<file path="src/rtl/fetch_pkg.sv">
// Shared types and constants for the instruction-fetch stage.
// Decode substitutes INST_NOP on cycles where the fetch queue has nothing valid.
package fetch_pkg;

  localparam int DEF_XLEN = 32;

  localparam logic [31:0] INST_NOP = 32'h00000013;

  typedef struct packed {
    logic [DEF_XLEN-1:0] pc;
    logic [DEF_XLEN-1:0] inst;
    logic                misalign;
  } fetch_entry_t;

  // RISC-V fetch requires a 4-byte aligned PC; any low bit set is reported to decode.
  function automatic logic pc_misaligned(input logic [1:0] pc_lsb);
    return |pc_lsb;
  endfunction

endpackage

</file>
<file path="src/rtl/fetch_fifo.sv">
// Circular queue of fetch entries with a synchronous clear that discards all contents.
// Storage is not reset; the head output reads as zero whenever the queue is empty.
module fetch_fifo
  import fetch_pkg::*;
#(
  parameter int  DEPTH   = 4,
  parameter type entry_t = fetch_entry_t
) (
  input  logic                   clk,
  input  logic                   rst,
  input  logic                   clr_i,
  input  logic                   wr_i,
  input  entry_t                 wdata_i,
  input  logic                   pop_i,
  output entry_t                 rdata_o,
  output logic [$clog2(DEPTH):0] count_o
);

  localparam int PW = $clog2(DEPTH);
  localparam int CW = PW + 1;

  entry_t          mem_q [DEPTH];
  logic [PW-1:0]   wptr_q, wptr_d;
  logic [PW-1:0]   rptr_q, rptr_d;
  logic [CW-1:0]   count_q, count_d;
  logic            wr_en;
  logic            pop_en;

  always_comb begin
    wr_en   = wr_i & ~clr_i;
    pop_en  = pop_i & ~clr_i;
    wptr_d  = wptr_q;
    rptr_d  = rptr_q;
    count_d = count_q;
    if (clr_i) begin
      // Clearing leaves the read side untouched and just collapses the write pointer onto it.
      count_d = '0;
      wptr_d  = rptr_q;
    end else begin
      if (wr_en)  wptr_d = wptr_q + PW'(1);
      if (pop_en) rptr_d = rptr_q + PW'(1);
      case ({wr_en, pop_en})
        2'b10:   count_d = count_q + CW'(1);
        2'b01:   count_d = count_q - CW'(1);
        default: count_d = count_q;
      endcase
    end
  end

  always_ff @(posedge clk or posedge rst) begin
    if (rst) begin
      wptr_q  <= '0;
      rptr_q  <= '0;
      count_q <= '0;
    end else begin
      wptr_q  <= wptr_d;
      rptr_q  <= rptr_d;
      count_q <= count_d;
    end
  end

  always_ff @(posedge clk) begin
    if (wr_en) mem_q[wptr_q] <= wdata_i;
  end

  always_comb begin
    rdata_o = '0;
    if (count_q != '0) rdata_o = mem_q[rptr_q];
  end

  assign count_o = count_q;

endmodule

</file>
<file path="src/rtl/ifetch_queue.sv">
// Instruction-fetch stage: issues PCs to a one-cycle-latency instruction memory and
// queues {pc, inst, misalign} for decode, with flush for taken jumps/branches.
module ifetch_queue
  import fetch_pkg::*;
#(
  parameter int XLEN  = DEF_XLEN,
  parameter int DEPTH = 4
) (
  input  logic            clk,
  input  logic            rst,
  input  logic            valid_i,
  output logic            ready_o,
  input  logic [XLEN-1:0] pc_i,
  input  logic            flush_i,
  output logic [XLEN-1:0] insmemaddr_o,
  output logic            insmemreq_o,
  input  logic [XLEN-1:0] insmemdata_i,
  output logic            valid_ro,
  input  logic            ready_i,
  output logic [XLEN-1:0] pc_ro,
  output logic [XLEN-1:0] inst_ro,
  output logic            misalign_ro
);

  // Handshakes on both sides transfer on a cycle where valid and ready are both high at
  // the rising edge; a producer holds its payload stable until that transfer, and
  // flush_i forces both ready_o and valid_ro low so neither side transfers that cycle.

  localparam int            CW      = $clog2(DEPTH) + 1;
  localparam logic [CW:0]   DEPTH_W = (CW+1)'(DEPTH);

  typedef struct packed {
    logic [XLEN-1:0] pc;
    logic [XLEN-1:0] inst;
    logic            misalign;
  } q_entry_t;

  logic            inflight_q, inflight_d;
  logic [XLEN-1:0] pend_pc_q, pend_pc_d;
  logic            pend_mis_q, pend_mis_d;

  logic [CW-1:0]   count;
  logic [CW:0]     occ;
  logic [CW:0]     occ_after_pop;
  logic            fire_in;
  logic            pop;
  logic            wr;
  q_entry_t        wdata;
  q_entry_t        head;

  // Credit check counts the in-flight fetch, so a returning word always has a free slot.
  always_comb begin
    valid_ro      = (count != '0) & ~flush_i;
    pop           = valid_ro & ready_i;
    occ           = {1'b0, count} + {{CW{1'b0}}, inflight_q};
    occ_after_pop = occ - {{CW{1'b0}}, pop};
    ready_o       = ~flush_i & (occ_after_pop < DEPTH_W);
    fire_in       = valid_i & ready_o;
    wr            = inflight_q & ~flush_i;
    wdata.pc       = pend_pc_q;
    wdata.inst     = insmemdata_i;
    wdata.misalign = pend_mis_q;
  end

  always_comb begin
    inflight_d = fire_in;
    pend_pc_d  = pend_pc_q;
    pend_mis_d = pend_mis_q;
    if (fire_in) begin
      pend_pc_d  = pc_i;
      pend_mis_d = pc_misaligned(pc_i[1:0]);
    end
  end

  always_ff @(posedge clk or posedge rst) begin
    if (rst) begin
      inflight_q <= 1'b0;
      pend_pc_q  <= '0;
      pend_mis_q <= 1'b0;
    end else begin
      inflight_q <= inflight_d;
      pend_pc_q  <= pend_pc_d;
      pend_mis_q <= pend_mis_d;
    end
  end

  fetch_fifo #(
    .DEPTH   (DEPTH),
    .entry_t (q_entry_t)
  ) u_fifo (
    .clk     (clk),
    .rst     (rst),
    .clr_i   (flush_i),
    .wr_i    (wr),
    .wdata_i (wdata),
    .pop_i   (pop),
    .rdata_o (head),
    .count_o (count)
  );

  always_comb begin
    insmemaddr_o = pc_i;
    insmemreq_o  = fire_in;
    pc_ro        = head.pc;
    inst_ro      = head.inst;
    misalign_ro  = head.misalign;
  end

endmodule

</file>
<file path="config.mk">
export PLATFORM = ihp-sg13g2
export DESIGN_NAME = ifetch_queue
export DESIGN_NICKNAME = d
export VERILOG_FILES = /design/src/rtl/fetch_pkg.sv /design/src/rtl/fetch_fifo.sv /design/src/rtl/ifetch_queue.sv
export SDC_FILE = /design/constraint.sdc
export NUM_CORES = 1
export LEC_CHECK = 0
export ABC_AREA = 1
export BUFFER_PORTS_ARGS = -buffer_cell sg13g2_buf_2
export CAP_MARGIN = 20
export CORE_ASPECT_RATIO = 1.1
export CORE_UTILIZATION = 58
export DETAILED_ROUTE_END_ITERATION = 6
export GPL_ROUTABILITY_DRIVEN = 0
export HOLD_SLACK_MARGIN = 0.15
export PLACE_DENSITY = 0.88
export RECOVER_POWER = 50
export SYNTH_ARGS = -nofsm -noshare
export SYNTH_HDL_FRONTEND = slang
export SYNTH_SLANG_ARGS = --single-unit
export TNS_END_PERCENT = 100
</file>
<file path="constraint.sdc">
create_clock -name clk -period 1.3 [get_ports clk]
set_clock_uncertainty 0.05 [all_clocks]
set_input_delay 0 -clock clk [delete_from_list [all_inputs] [get_ports clk]]
set_output_delay 0 -clock clk [all_outputs]
set_load 0.02 [all_outputs]
</file>
==> results.toml, run 1 <==
[min_path]
hold_class = "in2reg"

[cells_and_area]
fill_cells = 1285
layout_common_cells = "o21ai_1, dfrbpq_1, nand2_1"
register_area_mm2 = 0.0148
syn2layout_area_growth_pct = 42.5
antenna_cells = 0
final_common_cell = "o21ai_1"
nNetsFinal = 2395
drive_gt1_frac = 0.221
fin_cells = 2327
multiInputGateArea_mm2 = 0.00978

[sta]
setup_violations = 289
rsz0062_at_grt = "true"
fin_crit_ps = 1530
fin_ws_ps = -228
max_freq_mhz = 655
final_max_slew_viol_count = 0
tightest_slew_ps = 263
period_share = 1.18
drv_fanout = 0
hold_viol = 0
slew_headroom = 0.895

[logic_synthesis]
synth.area.top_cells = "dfrbpq_1, o21ai_1, nand2_1"
syn_avg_cell_area_um2 = 15.8
synth-compound-area-share = 0.160
yosys_most_used_dff = "dfrbpq_1"
yosysWarnings = 1
syn_inst = 1659
synth_seq_cells = 301
synth-simple-area-share = 0.191
synth_cell_types = 24
seq_area_frac_synth = 0.561
syn-cell-area_mm2 = 0.0263
synth_comb_area_leader = "simple AND/OR/NAND/NOR gates"
synthXorXnorAreaFrac = 0.00166
synth_mux_area_frac = 0
yosysTopAreaCellShare = 0.561
yosysTopAreaCell = "dfrbpq_1"

[critical_path]
path_common_cell = "nand2_2"
start_kind = "register"
crit_path_max_incr_delay_ps = 190
cp_cell_sequence = "nor2_2 -> buf_1 -> nand2_2 -> nand3_1 -> nand2_1 -> nand2_2 -> nand2_2 -> nand3_1 -> buf_8 -> buf_16 -> buf_1 -> buf_16 -> nand2_2 -> nand2_2"
setup.worst_path.end_class = "register"
worstSetupPathType = "reg2reg"
critPathCapture = "pend_pc_q[22]"
arrival_ps = 1660
rr_endpoint = "pend_pc_q[22]"
regToRegStartpoint = "u_fifo.count_o[0]"
r2r_cells = 14
ff2ff_setup_slack_ps = -230
cp_max_fo = 7
slowest_stage = "dfrbpq_2"
startpoint = "u_fifo.count_o[0]"
worstPathRequired_ps = 1430

[grt]
gr-total-overflow = 0
grt.total_usage = 0.123
first_global_vias = 13094
grt_pass1_wl_um = 90800
antenna_found_initial = 0
grt_max_degree = 9

[routing]
num_vias = 14837
drt_wl_total_um = 71300
first_iter_violations = 1493
drt_pass1_iterations = 5
vias_per_cell = 6.38
antenna_left = 0
drc = 0
route.detailed.wl_per_inst_um = 30.6

[pwr]
power_mw = 46.9
ir_worst_vdd_v = 0.0243
p_per_area_mw_per_mm2 = 1250
leakage_nw = 867

[placed_design]
numPortBuffers = 168
dp_hpwl_um = 39300
dpl.cell_count = 2145

[status]
failed_checks = "setup timing"
status = "finished with violations"

[floorplan]
num_io_pins = 169
core_area_mm2 = 0.0444
die_y_um = 258
initial_core_util = 0.591
die-area_mm2 = 0.0614
rows = 58
fp.dieW_um = 238
nWellTaps = 0

[clock_tree]
clock_path_buffers = 3
insertion_delay_ps = 310
clk_pin_slew_worst_paths_ps = 30
cts.sinks = 301
root_buffer = "buf_8"
cts_tree = "done"
numCtsBuffers = 47
htreeDepth = 3

[job]
cap_violations = 0
-- cell type report --
type / count / share of cell area
timing repair buffer: 518 / 0.217
tie: 260 / 0.0504
clock buffer: 50 / 0.0548
multi-input combinational: 1054 / 0.261
sequential: 301 / 0.394
inverter: 144 / 0.0227
-- how the worst min path moves through the flow --
stage | end | slack, ps | cells after the start | startpoint
final | pend_pc_q[20] | 210 | 4 | pc_i[20]
after global routing | pend_pc_q[12] | 190 | 4 | pc_i[12]
after CTS | pend_pc_q[16] | 180 | 4 | pc_i[16]
after detailed placement | insmemaddr_o[5] | 100 | 2 | pc_i[5]
after global placement | insmemaddr_o[29] | 100 | 2 | pc_i[29]
after floorplan | insmemaddr_o[0] | 40 | 1 | pc_i[0]
-- metal layers --
layer,wire length [µm],GRT usage
Metal3,26200,0.170
Metal2,37200,0.336
Metal5,39,0
Metal4,7830,0.00935
-- worst max-delay path, delay by kind of cell (launching register included) --
family	cells	cell delay, ps
and+or+nand+nor	9	670
buffers and inverters	5	470
DFF	1	190
-- registers in the layout (all words and copies together), names as in the netlist --
signal and cells:
u_fifo.count_o 3, inflight_q 1, u_fifo.mem_q 260, pend_mis_q 1
u_fifo.wptr_q 2, pend_pc_q 32, u_fifo.rptr_q 2
-- synth_stat cells (5+ instances only) --
master,n
nand2_1,277
nand2b_1,130
nand3_1,77
buf_2,59
nand2_2,61
o21ai_1,327
buf_1,89
a21oi_1,132
dfrbpq_1,301
nand4_1,35
inv_1,143
buf_4,5
-- logic make-up (layout without fill, tap and decap cells) --
logic type / count (synthesis) / in the layout
other cells: 1 / 260
buf+inv: 303 / 712
compound gates: 461 / 461
flops: 301 / 301
simple gates: 590 / 590
xor+xnor: 3 / 3
-- what timing repair did --
item / 4_1_cts / 5_1_grt
gates cloned: 0 / 0
pin swaps: 27 / 57
gates resized for setup: 159 / 242
setup endpoints to repair: 111 / 288
hold endpoints to repair: 205 / 0
hold buffers: 73 / 0
setup buffers: 28 / 40
-- power breakdown --
part | internal (mW) | total [mW] | switching, mW
sequential | 18.1 | 19.7 | 1.65
combinational | 9.97 | 19.4 | 9.39
clock | 5.02 | 7.82 | 2.80
total | 33.0 | 46.9 | 13.8
-- through the flow --
stage	setup slack, ps	util	setup TNS (ps)	area [µm²]	hold WS (ps)
2_1_floorplan	88.3	-	0	28100	41.4
6_report	-228	0.843	-17220	37400	214
3_5_place_dp	-111	0.685	-1380	30400	99.6
4_1_cts	-92.1	0.785	-2420	34900	181
5_1_grt	-293	0.843	-45680	37400	190
3_3_place_gp	31.5	0.685	0	30400	100
Power figures use the tool's default switching activity.
==> inputs of run 2 (changes only) <==
Settings changed: RECOVER_POWER 50 to default.
==> run 2 against run 1 <==
Maximum frequency rose by 0.11%; sequential cell count did not move; register-to-register slack barely moved; critical path depth fell by 2; the run still ends with setup timing unresolved; sequential power barely moved; wire length barely moved; count of clock-buffer cells in the layout did not move; clock power barely moved; core utilization rose by 0.42 points.
==> results.toml, run 2 (synthesis gave the netlist of run 1 again) <==
[status]
status = "finished with violations"
failed_checks = "setup timing"

[routing]
drc = 0
first_iter_violations = 1455
route.detailed.wl_per_inst_um = 30.6
routed-wl-metal3_um = 26100
drt_pass1_iterations = 5
num_vias = 14825
wirelength_metal2_um = 37000
wl_metal4_um = 8020
drt_wl_total_um = 71200
antenna_left = 0
vias_per_cell = 6.37

[pwr]
pwr-share-comb = 0.413
p_int_mw = 33.1
ir_worst_vdd_v = 0.0243
share_seq_of_total_power = 0.420
clockPowerShare = 0.167
power_mw = 46.9
leakage_nw = 867
p_per_area_mw_per_mm2 = 1250
p_sw_mw = 13.8
p_sw_frac = 0.295

[critical_path]
start_kind = "register"
arrival_ps = 1660
slowest_stage = "nand4_1"
cp_cell_sequence = "nor2_2 -> buf_1 -> nand2_2 -> nand3_1 -> nand2_1 -> nand2_2 -> nand2_2 -> buf_1 -> buf_1 -> buf_2 -> nand4_1 -> nand2_2"
crit_path_max_incr_delay_ps = 200
setup.worst_path.end_class = "register"
cp_max_fo = 8
worstSetupPathType = "reg2reg"
worstPathRequired_ps = 1430
path_common_cell = "nand2_2"

[sta]
hold_viol = 0
drv_fanout = 0
hold_ws_ps = 216
rsz0062_at_grt = "true"
max_freq_mhz = 655
period_share = 1.17
final_max_slew_viol_count = 0
tightest_slew_ps = 271
fin_ws_ps = -226
tns_ps = -7630
setup_violations = 104
slew_headroom = 0.892
fin_crit_ps = 1530

[floorplan]
num_io_pins = 169
nWellTaps = 0
initial_core_util = 0.591
fp.dieW_um = 238
die_y_um = 258
rows = 58
die-area_mm2 = 0.0614
core_area_mm2 = 0.0444

[job]
cap_violations = 0

[clock_tree]
cts.sinks = 301
clock_path_buffers = 3
cts_tree = "done"
htreeDepth = 3
insertion_delay_ps = 310
numCtsBuffers = 47
root_buffer = "buf_8"
clk_pin_slew_worst_paths_ps = 30

[placed_design]
dp_hpwl_um = 39300
numPortBuffers = 168
post-place-ws_ps = -111
place_area_mm2 = 0.0304
dpl.cell_count = 2145

[grt]
gr-total-overflow = 0
grt_max_degree = 9
antenna_found_initial = 0
first_global_vias = 13094
grt.total_usage = 0.123
grt_pass1_wl_um = 90800

[cells_and_area]
fin_cells = 2327
antenna_cells = 0
nNetsFinal = 2395
regMostFlops = "u_fifo.mem_q"
postLayoutCoreUtil = 0.847
layout_common_cells = "o21ai_1, dfrbpq_1, nand2_1"
syn2layout_area_growth_pct = 43.3
final_common_cell = "o21ai_1"
largest_reg_flops = 260
fill_cells = 1238
fin_area_mm2 = 0.0376
drive_gt1_frac = 0.239

[min_path]
hold_class = "in2reg"
[run 2: metal layers]
layer	vias up	GRT usage	part of all wire
Metal1	6738	-	-
Metal5	-	0	0.0010
Metal3	1079	0.170	0.37
Metal2	6994	0.336	0.52
Metal4	14	0.00935	0.11
[run 2: path summary, 6_finish.rpt]
path                                     start             endpoint  slack, ps  cells after the start
hold reg to reg            u_fifo.mem_q[1][45]  u_fifo.mem_q[1][45]        240                      2
setup / recovery             u_fifo.count_o[0]        pend_pc_q[19]       -230                     12
hold / removal                        pc_i[20]        pend_pc_q[20]        220                      4
setup reg to reg             u_fifo.count_o[0]        pend_pc_q[19]       -230                     12
min in group asynchronous                  rst        pend_pc_q[21]        460                      3
max in group asynchronous                  rst         pend_pc_q[6]        470                      4
[run 2: power groups by stage]
stage | combinational [mW] | clock (mW) | sequential [mW]
2_1_floorplan | 7.31 | 0 | 19.0
3_3_place_gp | 10.7 | 0 | 19.4
3_5_place_dp | 11.2 | 0 | 19.5
4_1_cts | 13.2 | 7.69 | 19.5
5_1_grt | 20.6 | 8.10 | 20.0
6_report | 19.4 | 7.83 | 19.7
[run 2: worst max-delay path, delay by kind of cell (launching register included)]
family | cells | cell delay (ps)
buf+inv | 4 | 480
flops | 1 | 190
simple gates | 8 | 690
[run 2: area by class of cell]
cell class	count	area, µm²	share of cell area
flip-flops and latches	301	14800	0.392
repair buffers	518	8290	0.220
inverters	144	851	0.0226
multi-input cells	1054	9790	0.260
clock buffers	50	2050	0.0545
tie cells	260	1890	0.0502
[run 2: repair_timing]
item,4_1_cts,5_1_grt
gates resized for setup,159,242
hold endpoints to repair,205,0
pin swaps,27,57
endpoints found under the setup margin,111,288
setup buffers,28,40
hold buffers,73,0
